[config.mk]
export PLATFORM = ihp-sg13g2
export DESIGN_NAME = sys_seg_ctrl
export DESIGN_NICKNAME = d
export VERILOG_FILES = /design/src/rtl/sys_seg_ctrl.sv
export SDC_FILE = /design/constraint.sdc
export NUM_CORES = 1
export LEC_CHECK = 0
export ABC_AREA = 1
export BUFFER_PORTS_ARGS = -buffer_cell sg13g2_buf_2
export CORE_UTILIZATION = 30
export CTS_CLUSTER_DIAMETER = 150
export DETAILED_ROUTE_END_ITERATION = 7
export GPL_ROUTABILITY_DRIVEN = 1
export GPL_TIMING_DRIVEN = 0
export HOLD_SLACK_MARGIN = 0.1
export SKIP_CTS_REPAIR_TIMING = 1
export SLEW_MARGIN = 25
export SYNTH_ARGS = -nofsm -noshare
export SYNTH_HDL_FRONTEND = slang
export SYNTH_SLANG_ARGS = --single-unit
export TNS_END_PERCENT = 10
[constraint.sdc]
create_clock -name clk -period 3.1 [get_ports clk]
set_clock_uncertainty 0.15 [all_clocks]
set_input_delay 0.62 -clock clk [delete_from_list [all_inputs] [get_ports clk]]
set_output_delay 0.62 -clock clk [all_outputs]
set_load 0.005 [all_outputs]
[src/rtl/sys_seg_ctrl.sv]
// sys_seg_ctrl: one-second centre-button hold detector, switch latch and
// 8-digit multiplexed hex display driver.
// Optional build macro SEG_DP_SEPARATOR_EN lights the decimal point on
// digits 6, 4 and 2 as field separators; without it the dp stays off.
module sys_seg_ctrl #(
    parameter int CLK_FREQ = 100_000_000,
    parameter int CLK400HZ = 250_000
) (
    input  logic       clk,
    input  logic       reset,
    input  logic       btn_c,
    input  logic [7:0] num,
    input  logic [1:0] speed,
    input  logic [1:0] num_of_bytes,
    input  logic [7:0] byte_count,
    output logic       one_sec_push,
    output logic [7:0] latched_num,
    output logic [7:0] latched_speed,
    output logic [7:0] latched_num_of_bytes,
    output logic [7:0] cathode,
    output logic [7:0] anode
);

    localparam int HW = $clog2(CLK_FREQ + 1);
    localparam int RW = $clog2(CLK400HZ + 1);
    localparam logic [HW-1:0] HOLD_HIT = HW'(CLK_FREQ - 1);
    localparam logic [HW-1:0] HOLD_SAT = HW'(CLK_FREQ);
    localparam logic [RW-1:0] REF_TOP  = RW'(CLK400HZ - 1);

    logic          btn_s1, btn_s2;
    logic [HW-1:0] hold_cnt;
    logic [RW-1:0] ref_cnt;
    logic [2:0]    digit_idx;
    logic [3:0]    nibble;
    logic          dp_bit;

    function automatic logic [6:0] seg7(input logic [3:0] n);
        case (n)
            4'h0: seg7 = 7'h40;
            4'h1: seg7 = 7'h79;
            4'h2: seg7 = 7'h24;
            4'h3: seg7 = 7'h30;
            4'h4: seg7 = 7'h19;
            4'h5: seg7 = 7'h12;
            4'h6: seg7 = 7'h02;
            4'h7: seg7 = 7'h78;
            4'h8: seg7 = 7'h00;
            4'h9: seg7 = 7'h10;
            4'hA: seg7 = 7'h08;
            4'hB: seg7 = 7'h03;
            4'hC: seg7 = 7'h46;
            4'hD: seg7 = 7'h21;
            4'hE: seg7 = 7'h06;
            default: seg7 = 7'h0E;
        endcase
    endfunction

    // Two-flop synchronizer for the raw push-button
    always_ff @(posedge clk or posedge reset) begin
        if (reset) begin
            btn_s1 <= 1'b0;
            btn_s2 <= 1'b0;
        end else begin
            btn_s1 <= btn_c;
            btn_s2 <= btn_s1;
        end
    end

    // Hold counter: clears on release, parks one past the hit value so a
    // single press produces a single pulse
    always_ff @(posedge clk or posedge reset) begin
        if (reset)
            hold_cnt <= '0;
        else if (!btn_s2)
            hold_cnt <= '0;
        else if (hold_cnt != HOLD_SAT)
            hold_cnt <= hold_cnt + 1'b1;
    end

    assign one_sec_push = (hold_cnt == HOLD_HIT);

    // Capture and decode the switches on the hold pulse
    always_ff @(posedge clk or posedge reset) begin
        if (reset) begin
            latched_num          <= '0;
            latched_speed        <= '0;
            latched_num_of_bytes <= '0;
        end else if (one_sec_push) begin
            latched_num <= num;
            case (speed)
                2'd0:    latched_speed <= 8'h04;
                2'd1:    latched_speed <= 8'h08;
                2'd2:    latched_speed <= 8'h10;
                default: latched_speed <= 8'h20;
            endcase
            case (num_of_bytes)
                2'd0:    latched_num_of_bytes <= 8'h10;
                2'd1:    latched_num_of_bytes <= 8'h20;
                2'd2:    latched_num_of_bytes <= 8'h40;
                default: latched_num_of_bytes <= 8'h80;
            endcase
        end
    end

    // Refresh prescaler and digit index
    always_ff @(posedge clk or posedge reset) begin
        if (reset) begin
            ref_cnt   <= '0;
            digit_idx <= '0;
        end else if (ref_cnt == REF_TOP) begin
            ref_cnt   <= '0;
            digit_idx <= digit_idx + 3'd1;
        end else begin
            ref_cnt <= ref_cnt + 1'b1;
        end
    end

    // Select the nibble and decimal point for the current digit
    always_comb begin
        nibble = 4'h0;
        dp_bit = 1'b1;
        case (digit_idx)
            3'd7: nibble = latched_num[7:4];
            3'd6: nibble = latched_num[3:0];
            3'd5: nibble = latched_speed[7:4];
            3'd4: nibble = latched_speed[3:0];
            3'd3: nibble = latched_num_of_bytes[7:4];
            3'd2: nibble = latched_num_of_bytes[3:0];
            3'd1: nibble = byte_count[7:4];
            default: nibble = byte_count[3:0];
        endcase
`ifdef SEG_DP_SEPARATOR_EN
        if (digit_idx == 3'd6 || digit_idx == 3'd4 || digit_idx == 3'd2)
            dp_bit = 1'b0;
`else
        dp_bit = 1'b1;
`endif
    end

    // Register anode and cathode together so they switch on the same edge
    always_ff @(posedge clk or posedge reset) begin
        if (reset) begin
            anode   <= '1;
            cathode <= '1;
        end else begin
            anode   <= ~(8'd1 << digit_idx);
            cathode <= {dp_bit, seg7(nibble)};
        end
    end

endmodule

Yosys cells after proc, flatten, opt, wreduce, memory -nomap -nowiden
Memories as Yosys holds them, arrays and structs flattened. A register that Yosys moved wholly into a read port is not among the register bits.
Index checks and enable logic that the tools add are counted.
{"block": "word_totals", "ff_bits": 82, "latchBits": 0, "ram_bits": 0, "romBits": 112, "input_bits": 23, "out_inout_bits": 41, "word_cells": 38, "mem_count": 1}
{"name": "(name not given)", "depth": 16, "width": 7, "rd": 1, "rd_clocked_by_memory_dff": 1, "write_ports": 0, "line": "38", "text": "case (n)"}
{"block": "op_classes", "addsub": 3, "mul": 0, "div_mod_pow": 0, "n_lt_le_gt_ge": 0, "n_eq_ne": 15, "shift": 1, "mux": 6, "n_bitwise": 1, "reduce_logical": 2}
{"op": "$mux 27", "n": 2}
{"op": "$pmux 4 s7", "n": 1}
{"op": "$add 27x1->27 const B", "n": 1}
{"op": "$eq 27x27->1 const B", "n": 1}
{"op": "$ne 27x27->1 const B", "n": 1}
{"op": "$pmux 8 s3", "n": 1}
{"op": "$add 18x1->18 const B", "n": 1}
{"op": "$eq 18x18->1 const B", "n": 1}
{"op": "$mux 18", "n": 1}
{"op": "$pmux 6 s3", "n": 1}
{"op": "$eq 3x3->1 const B", "n": 4}
{"op": "$not 8->8", "n": 1}
{"op": "$shl 1x3->8 const A", "n": 1}
{"op": "$eq 3x2->1 const B", "n": 2}
{"op": "$eq 2x1->1 const B", "n": 2}
{"op": "$eq 2x2->1 const B", "n": 2}
{"op": "$logic_not 2->1", "n": 2}
{"op": "$add 3x1->3 const B", "n": 1}
{"op": "$eq 3x1->1 const B", "n": 1}
{"op": "$ne 2x1->1 const B", "n": 1}

Logic depth before layout (Yosys ltp)
Gate-level depths: netlist of the first run.
{"block": "logic_depth", "depth_word": 3, "ltp_mapped": 12, "ltp_nobuf": 12}

Worst setup path before layout of the first run
OpenSTA, ideal clock, no wires.
{"block": "synth_path", "path_type": "register to output", "from": "reg hold_cnt[2]", "to": "out one_sec_push", "arrival_ns": 0.992, "required_ns": 2.330, "path_slack_ns": 1.338, "path_stages_with_launch": 7, "n_path_buf": 0, "cell_sequence": "dfrbpq_1 > inv_8 > nor3_2 > nand2_1 > nor2b_1 > nand2_1 > nor4_1"}
{"block": "synth_via", "elab_chain_len": 1}
{"item": "from (decl)", "line": "31", "text": "logic [HW-1:0] hold_cnt;"}
{"item": "from (signal assigned)", "line": "77", "text": "hold_cnt <= hold_cnt + 1'b1;"}
{"item": "$eq 27x27->1", "line": "80", "text": "assign one_sec_push = (hold_cnt == HOLD_HIT);"}
{"item": "to (decl)", "line": "16", "text": "output logic one_sec_push,"}
No other way between the ends.

Worst setup path after layout of the first run
Ends and elaborated chain as after synthesis.

==> results.toml, run 1 <==
[critical_path]
reg2reg_depth = 10
critical_path.startpoint_type = "register"
timing.critical_path.mode_cell = "sg13g2_nand2_1"
cp.depth = 7
critical_path.max_stage_delay_ns = 0.47
crit-reg2reg-launch = "hold_cnt[2]"
timing.critical_path.to_type = "output pin"
cp_cell_sequence = "inv_8 > nor3_2 > nand2_1 > nor2b_1 > nand2_1 > nor4_1 > buf_2"
critPathTopFamily = "simple AND/OR/NAND/NOR gates"
worst_ep_arrival_time_ns = 1.78
crit-reg2reg-capture = "hold_cnt[26]"
cp_num_buf_inv = 2
cp.required_ns = 2.33
critPathKind = "reg -> out"
worst-path-max-fanout = 5
regToRegSetupSlack_ns = 0.97
slowest_stage = "sg13g2_nor4_1"

[final_layout]
syn2layout_area_growth_pct = 21.9
fin_util_pct = 37.7
num_antenna_cells = 0
fraction_of_final_layout_cells_with_drive_strength_greater_than_1_pct = 16.3
design.final.nets = 538
multiInputGateArea_um2 = 2360
n_fill_cell = 1395
finish.instance_area_um2 = 8370
area_taken_by_flip_flops_and_latches_um2 = 3970

[power]
vdd_ir_drop_max_uv = 3790
cell_internal_pwr_uw = 2230
power_frac_seq_pct = 53.9
p_per_area_nw_per_um2 = 314
clockPowerShare_pct = 43.3
power_leakage_uw = 0.914
total_power_uw = 2630
netsw_uw = 403
combinationalPowerShare_pct = 2.8
sw_frac_of_total_pct = 15.3

[clock_tree]
number_of_buffers_on_the_longest_clock_path = 2
worst_skew_late_latency_ns = 0.29
cts.sink_count = 81
cts.htree.levels = 4
cts-root-buf = "sg13g2_buf_8"
cts_tree = "built"
cts-buffers-inserted = 17
worst_setup_hold_path_clk_slew_ns = 0.03

[route]
drtAntennaViolNets = 0
routed-wl-metal3_um = 5150
routed-via-count = 3089
highest-signal-layer = "Metal4"
routed_wire_length_per_instance_um = 23.8
routedLengthmetal2_um = 7070
route.metal4.wl_um = 360
via_per_inst = 5.85
dr_drc_count = 0
detailedRoute.firstPassIterationCount = 4
routed_wl_um = 12600
drt_iter0_drcs = 114

[synth]
post_synth_instance_area_um2 = 6870
synth_cell_type_count = 30
synth_top_area_cell = "sg13g2_dfrbpq_1"
yosys_register_bits = 81
post_synth.cell_area_avg_um2 = 16.4
synth_ff_type = "sg13g2_dfrbpq_1"
synthTopCellsByArea = "sg13g2_dfrbpq_1 (58%), sg13g2_inv_1 (5.7%), sg13g2_nand2_1 (5.1%)"
ys_seq_area_share_pct = 57.8
synth_most_common_cell = "sg13g2_dfrbpq_1"
total_of_warnings_raised_by_yosys = 1
synth_top_cell_area_share_pct = 57.8
syn-instance-count = 418
synth_commonest_cells = "sg13g2_dfrbpq_1 (81), sg13g2_inv_1 (72), sg13g2_nand2_1 (48), sg13g2_nor2_1 (43), sg13g2_nor3_1 (34)"

[floorplanning]
floorplan.initialDensity_pct = 30.9
width_of_the_die_um = 186
nWellTaps = 0
die_y_um = 186
boundaryPins = 64
core_area_um2 = 22200
placementRows = 39
fp.dieArea_um2 = 34700

[sta]
fanout_violations = 1
setup_viol = 0
min_period_over_period_pct = 82.1
report.final.hold_viol_count = 0
maximum_frequency_from_static_timing_analysis_ghz = 0.393
timing.slew.headroom_pct = 79.3
rsz0062_at_grt = "false"
setup-tns-final_ns = 0
worst_slack_ns = 0.555
final.min_clock_period_ns = 2.55
timing_max_transition_violations_final = 0
max_slew.worst_pin.slew_ns = 0.518

[place]
place.detailed.hpwl_um = 9890
placement.cell_area_um2 = 7520
dp_worst_setup_slack_ns = 0.840
finalWeightedCongestion = 0.479
numPortBuffers = 54

[worst_hold_path]
hold_depth = 1
type_of_the_most_critical_hold_path = "reg -> reg"
min-delay-start = "ref_cnt[0]"
worst_hold_path.endpoint = "ref_cnt[0]"

[global_routing]
grt_use_total_pct = 4.92
antenna_found_initial = 0
globalRoute.totalOverflow = 0
first_pass_grt_wire_length_um = 19600
first_global_vias = 3118
largest_net_degree_at_the_start_of_global_routing = 17

[status]
violations_in_the_final_reports = "fanout limit"
result_of_the_run = "complete, but fails checks"

[run]
max_cap_viol_count = 0
## worst max-delay path by stage
stage / from / to / slack [ns]
after floorplan: reset / anode[0] / 0.72
after global placement: reset / hold_cnt[11] / 0.15
after detailed placement: hold_cnt[2] / one_sec_push / 0.84
after CTS: hold_cnt[2] / one_sec_push / 0.51
after global routing: hold_cnt[0] / one_sec_push / 0.38
final: hold_cnt[2] / one_sec_push / 0.55
## stage by stage
| stage | cells | hold WS, ns |
|---|---|---|
| finish | 528 | 0.118 |
| global route | 528 | 0.140 |
| global placement | 479 | 0.0358 |
| floorplan | 425 | 0.0336 |
| CTS | 527 | 0.0446 |
| detailed placement | 495 | 0.0366 |
## sequential cells by signal, summed over array words and instances (netlist names), 3 cells and up
| name | cells |
|---|---|
| latched_speed | 4 |
| latched_num | 8 |
| anode | 8 |
| latched_num_of_bytes | 4 |
| hold_cnt | 27 |
| digit_idx | 3 |
| cathode | 7 |
| ref_cnt | 18 |
## final cells by class
class / count / share of cell area (%)
inverters: 75 / 5.11
plain buffers: 13 / 1.13
repair buffers: 71 / 7.43
multi-input cells: 247 / 28.2
flip-flops and latches: 81 / 47.4
clock inverters: 15 / 0.975
clock buffers: 17 / 8.95
tie cells: 9 / 0.780
## power by group through the flow
| stage | registers, µW | logic (µW) | clock network [µW] |
|---|---|---|---|
| finish | 1420 | 74.9 | 1140 |
| global route | 1420 | 83.3 | 1200 |
| CTS | 1420 | 74.8 | 1160 |
| detailed placement | 1430 | 74.5 | 0 |
| global placement | 1440 | 67.8 | 0 |
| floorplan | 1430 | 37.6 | 0 |
## kinds of logic after synthesis
logic type	count (synthesis)	share of synthesized area (%)
XOR/XNOR	10	2.11
buffers and inverters	88	7.61
AND/OR/NAND/NOR	183	23.4
multiplexers	8	2.11
AO/OA/AOI/OAI	46	6.81
other	2	0.211
flip-flops	81	57.8
## layer usage
metal	GRT usage, %	vias up
Metal3	7.50	66
Metal1	-	1622
Metal5	0	-
Metal4	0	0
Metal2	12.7	1401
## cells in the final DEF (no fill, tap or decap), types with 8 or more instances in the layout
cell and instances:
sg13g2_inv_1 87, sg13g2_dfrbpq_1 81, sg13g2_buf_2 54, sg13g2_nand2_1 48
sg13g2_nor2_1 43, sg13g2_nor3_1 34, sg13g2_buf_1 29, sg13g2_nand3_1 17
sg13g2_buf_16 16, sg13g2_a21oi_1 15, sg13g2_o21ai_1 13, sg13g2_a22oi_1 10
sg13g2_nand4_1 9, sg13g2_mux2_1 8, sg13g2_tielo 8
(Power assumes the default switching activity.)
==> inputs of run 2 (changes only) <==
Clock period 3.1 ns to 2.2 ns, I/O delays scaled along.
==> results.toml, run 2 (same netlist as run 1, synthesis figures left out) <==
[critical_path]
critical_path.startpoint_type = "register"
timing.critical_path.to_type = "register"
critPathKind = "reg -> reg"
worstSetupStartpoint = "hold_cnt[2]"
regToRegSetupSlack_ns = 0.14
slowest_stage = "sg13g2_nor3_2"
timing.critical_path.mode_cell = "sg13g2_nor3_2"
cp.required_ns = 2.22
worst_ep_arrival_time_ns = 2.07
cp_cell_sequence = "inv_8 > nor3_2 > nand4_1 > nor3_2 > nand3_1 > buf_2 > nor3_2 > nand3_1 > nor3_2 > nor2_1 > nor2_1"
critical_path.max_stage_delay_ns = 0.28
crit-reg2reg-launch = "hold_cnt[2]"
worst-path-max-fanout = 8

[sta]
rsz0062_at_grt = "true"
setup-tns-final_ns = 0
fanout_violations = 1
min_period_over_period_pct = 93.4
maximum_frequency_from_static_timing_analysis_ghz = 0.487
setup_viol = 0
final.min_clock_period_ns = 2.06
timing.slew.headroom_pct = 86.3
max_slew.worst_pin.slew_ns = 0.343
report.final.hold_viol_count = 0
timing_max_transition_violations_final = 0
worst_slack_ns = 0.145

[route]
drt_iter0_drcs = 98
detailedRoute.firstPassIterationCount = 4
routed-via-count = 3094
route.metal4.wl_um = 376
dr_drc_count = 0
drtAntennaViolNets = 0
routed-wl-metal3_um = 5180
via_per_inst = 5.79
routed_wl_um = 12600
routedLengthmetal2_um = 7050
routed_wire_length_per_instance_um = 23.6
highest-signal-layer = "Metal4"

[global_routing]
largest_net_degree_at_the_start_of_global_routing = 17
globalRoute.totalOverflow = 0
antenna_found_initial = 0
first_pass_grt_wire_length_um = 19600
grt_use_total_pct = 4.95
first_global_vias = 3113

[floorplanning]
floorplan.initialDensity_pct = 30.9
nWellTaps = 0
core_area_um2 = 22200
boundaryPins = 64
fp.dieArea_um2 = 34700
width_of_the_die_um = 186
placementRows = 39
die_y_um = 186

[power]
vdd_ir_drop_max_uv = 3880
clockPowerShare_pct = 43.3
combinationalPowerShare_pct = 2.9
cell_internal_pwr_uw = 3140
power_frac_seq_pct = 53.8
p_per_area_nw_per_um2 = 440
power_leakage_uw = 0.906
netsw_uw = 567
sw_frac_of_total_pct = 15.3

[final_layout]
layout_common_cells = "sg13g2_inv_1 (86), sg13g2_dfrbpq_1 (81), sg13g2_buf_2 (55), sg13g2_nand2_1 (48), sg13g2_nor2_1 (43)"
largestRegisters = "hold_cnt x27, ref_cnt x18"
largest_register_ff_count = 27
design.final.nets = 544
fraction_of_final_layout_cells_with_drive_strength_greater_than_1_pct = 16.7
syn2layout_area_growth_pct = 22.9
n_fill_cell = 1395
mostFrequentLayoutCell = "sg13g2_inv_1"
max_flop_register = "hold_cnt"
num_antenna_cells = 0

[place]
numPortBuffers = 54
dp_worst_setup_slack_ns = 0.0781
place.detailed.hpwl_um = 9640
finalWeightedCongestion = 0.480

[clock_tree]
worst_skew_late_latency_ns = 0.30
cts_tree = "built"
cts.sink_count = 81
cts.htree.levels = 4
cts-root-buf = "sg13g2_buf_8"
number_of_buffers_on_the_longest_clock_path = 2
cts-buffers-inserted = 17
worst_setup_hold_path_clk_slew_ns = 0.03

[worst_hold_path]
type_of_the_most_critical_hold_path = "reg -> reg"
min-delay-start = "ref_cnt[1]"

[run]
max_cap_viol_count = 0

[status]
violations_in_the_final_reports = "fanout limit"
result_of_the_run = "complete, but fails checks"
run 2: cell types whose count changed in the layout (fill, tap and decap cells not counted):
cell                  delta
sg13g2_buf_1             +4
sg13g2_buf_2             +1
sg13g2_dlygate4sd3_1     +1
sg13g2_inv_1             -1
sg13g2_inv_2             +1
sg13g2_nor4_1            -1
sg13g2_nor4_2            +1
run 2: metrics by stage:
stage,instance area [µm²],utilization (%),total power [µW],cells,hold WS [ns]
3_5_place_dp,7530,33.9,2120,496,0.0366
6_report,8440,38.0,3710,534,0.127
3_3_place_gp,7410,33.3,2110,479,0.0357
2_1_floorplan,6920,-,2070,425,0.0336
4_1_cts,8360,37.6,3730,528,0.0431
5_1_grt,8440,38.0,3810,534,0.142
run 2: power groups by stage:
stage / Sequential, µW / Combinational (µW) / Clock, µW
detailed placement: 2010 / 105 / 0
global placement: 2020 / 95.7 / 0
finish: 2000 / 107 / 1600
CTS: 2000 / 106 / 1630
floorplan: 2010 / 53.0 / 0
global route: 2000 / 120 / 1690
run 2: worst paths after layout:
path                                            to  cells past startpoint
min reg2reg                             ref_cnt[1]                      1
max in group asynchronous              hold_cnt[5]                      5
max reg2reg                           hold_cnt[26]                     11
min                                     ref_cnt[1]                      1
min in group asynchronous  latched_num_of_bytes[6]                      4
max                                   hold_cnt[26]                     11
run 2: final cells by class:
cell class,instances,area (µm²),share of cell area (%)
repair buffers,77,677,8.02
inverters,75,430,5.10
plain buffers,13,94.3,1.12
clock inverters,15,81.6,0.968
multi-input cells,247,2370,28.1
clock buffers,17,749,8.88
tie cells,9,65.3,0.774
flip-flops and latches,81,3970,47.0
run 2: critical path, delay by kind of cell, from the launching register on:
| family | cells | cell delay [ns] |
|---|---|---|
| simple gates | 9 | 1.36 |
| buf+inv | 2 | 0.17 |
| flops | 1 | 0.25 |
run 2: metal layers:
metal	track usage, %	vias up
Metal5	0	-
Metal4	0.103	0
Metal3	7.45	56
Metal2	12.8	1399
Metal1	-	1639
==> inputs of run 3 (changes only) <==
Settings changed: PLACE_DENSITY from default to 0.61.
==> results.toml, run 3 (same netlist as run 1, synthesis figures left out) <==
[critical_path]
cp_cell_sequence = "inv_8 > nor3_2 > nand4_1 > nor3_2 > nand3_1 > nor3_2 > nand3_1 > nor3_2 > nor2_1 > nor2_1"
critPathTopFamily = "simple AND/OR/NAND/NOR gates"
critPathKind = "reg -> reg"
critical_path.startpoint_type = "register"
cp.required_ns = 2.22
cp.depth = 10
timing.critical_path.mode_cell = "sg13g2_nor3_2"
timing.critical_path.to_type = "register"
worst_ep_arrival_time_ns = 2.09
reg2reg_depth = 10
critical_path.max_stage_delay_ns = 0.30
worst-path-max-fanout = 8
slowest_stage = "sg13g2_nand3_1"
cp_num_buf_inv = 1

[clock_tree]
cts.sink_count = 81
cts.htree.levels = 4
cts_tree = "built"
cts-buffers-inserted = 17
number_of_buffers_on_the_longest_clock_path = 2
cts-root-buf = "sg13g2_buf_8"
worst_setup_hold_path_clk_slew_ns = 0.03
worst_skew_late_latency_ns = 0.29

[sta]
setup_viol = 0
rsz0062_at_grt = "true"
timing_max_transition_violations_final = 0
max_slew.worst_pin.slew_ns = 0.399
min_period_over_period_pct = 94.3
report.final.hold_viol_count = 0
maximum_frequency_from_static_timing_analysis_ghz = 0.482
final.min_clock_period_ns = 2.07
timing.slew.headroom_pct = 84.1
fanout_violations = 1

[route]
routed-wl-metal3_um = 5270
dr_drc_count = 0
routed-via-count = 3044
route.metal4.wl_um = 346
drtAntennaViolNets = 0
via_per_inst = 5.74
routed_wire_length_per_instance_um = 23.1
routed_wl_um = 12200
routedLengthmetal2_um = 6630
drt_iter0_drcs = 143
detailedRoute.firstPassIterationCount = 4

[final_layout]
n_fill_cell = 1410
largestRegisters = "hold_cnt x27, ref_cnt x18"
num_antenna_cells = 0
mostFrequentLayoutCell = "sg13g2_inv_1"
largest_register_ff_count = 27
fraction_of_final_layout_cells_with_drive_strength_greater_than_1_pct = 16.6
layout_common_cells = "sg13g2_inv_1 (86), sg13g2_dfrbpq_1 (81), sg13g2_buf_2 (54), sg13g2_nand2_1 (48), sg13g2_nor2_1 (43)"
design.final.nets = 540
fin_util_pct = 37.8
finish.instance_area_um2 = 8410
max_flop_register = "hold_cnt"
syn2layout_area_growth_pct = 22.4

[global_routing]
antenna_found_initial = 0
globalRoute.totalOverflow = 0
first_global_vias = 3149
first_pass_grt_wire_length_um = 19000
largest_net_degree_at_the_start_of_global_routing = 17
grt_use_total_pct = 4.78

[place]
numPortBuffers = 54
finalWeightedCongestion = 0.482
place.detailed.hpwl_um = 9510
placement.cell_area_um2 = 7530

[floorplanning]
nWellTaps = 0
boundaryPins = 64
width_of_the_die_um = 186
fp.dieArea_um2 = 34700
placementRows = 39
core_area_um2 = 22200
floorplan.initialDensity_pct = 30.9
die_y_um = 186

[power]
power_leakage_uw = 0.908
vdd_ir_drop_max_uv = 9880
p_per_area_nw_per_um2 = 440

[worst_hold_path]
type_of_the_most_critical_hold_path = "reg -> reg"
hold_depth = 1

[status]
result_of_the_run = "complete, but fails checks"
violations_in_the_final_reports = "fanout limit"

[run]
max_cap_viol_count = 0
-- run 3: path summary, 6_finish.rpt --
path                                   start             end  slack (ns)
worst max-delay path             hold_cnt[2]    hold_cnt[26]        0.13
worst min-delay path            digit_idx[2]        anode[2]        0.12
worst max register to register   hold_cnt[2]    hold_cnt[26]        0.13
worst min register to register  digit_idx[2]        anode[2]        0.12
max in group asynchronous              reset    hold_cnt[24]        0.89
min in group asynchronous              reset  latched_num[7]        0.38
-- run 3: area by class of cell --
type | count | area (µm²) | share of cell area [%]
Buffer | 13 | 94.3 | 1.12
Clock buffer | 17 | 749 | 8.91
Clock inverter | 15 | 81.6 | 0.971
Inverter | 75 | 430 | 5.11
Multi-Input combinational cell | 247 | 2370 | 28.2
Sequential cell | 81 | 3970 | 47.2
Tie cell | 9 | 65.3 | 0.777
Timing Repair Buffer | 73 | 646 | 7.68
-- run 3: layer usage --
layer / vias to the layer above / global-route usage (%) / part of all wire [%]
Metal5: - / 0 / 0
Metal1: 1628 / - / -
Metal3: 54 / 7.80 / 43
Metal4: 0 / 0 / 2.8
Metal2: 1362 / 11.7 / 54
-- run 3: stage by stage --
| step | power (µW) | setup slack [ns] | TNS (ns) | cells | hold slack (ns) |
|---|---|---|---|---|---|
| after detailed placement | 2120 | 0.143 | 0 | 495 | 0.0407 |
| after CTS | 3730 | -0.160 | -0.160 | 527 | 0.0487 |
| after global placement | 2110 | 0.189 | 0 | 479 | 0.0379 |
| final | 3700 | 0.126 | 0 | 530 | 0.117 |
| after floorplan | 2070 | 0.503 | 0 | 425 | 0.0336 |
| after global routing | 3800 | -0.0806 | -0.0806 | 530 | 0.132 |
-- run 3: worst register-to-register path: stages (launching register included) --
cell and delay [ns]:
sg13g2_dfrbpq_1 0.26, sg13g2_inv_8 0.04, sg13g2_nor3_2 0.15, sg13g2_nand4_1 0.24, sg13g2_nor3_2 0.26, sg13g2_nand3_1 0.30
sg13g2_nor3_2 0.18, sg13g2_nand3_1 0.19, sg13g2_nor3_2 0.10, sg13g2_nor2_1 0.05, sg13g2_nor2_1 0.05
-- run 3: power breakdown --
group          internal [µW]  switching [µW]  total, µW
Clock                   1110             489       1600
Combinational           45.5            61.0        106
Sequential              1990            9.79       2000
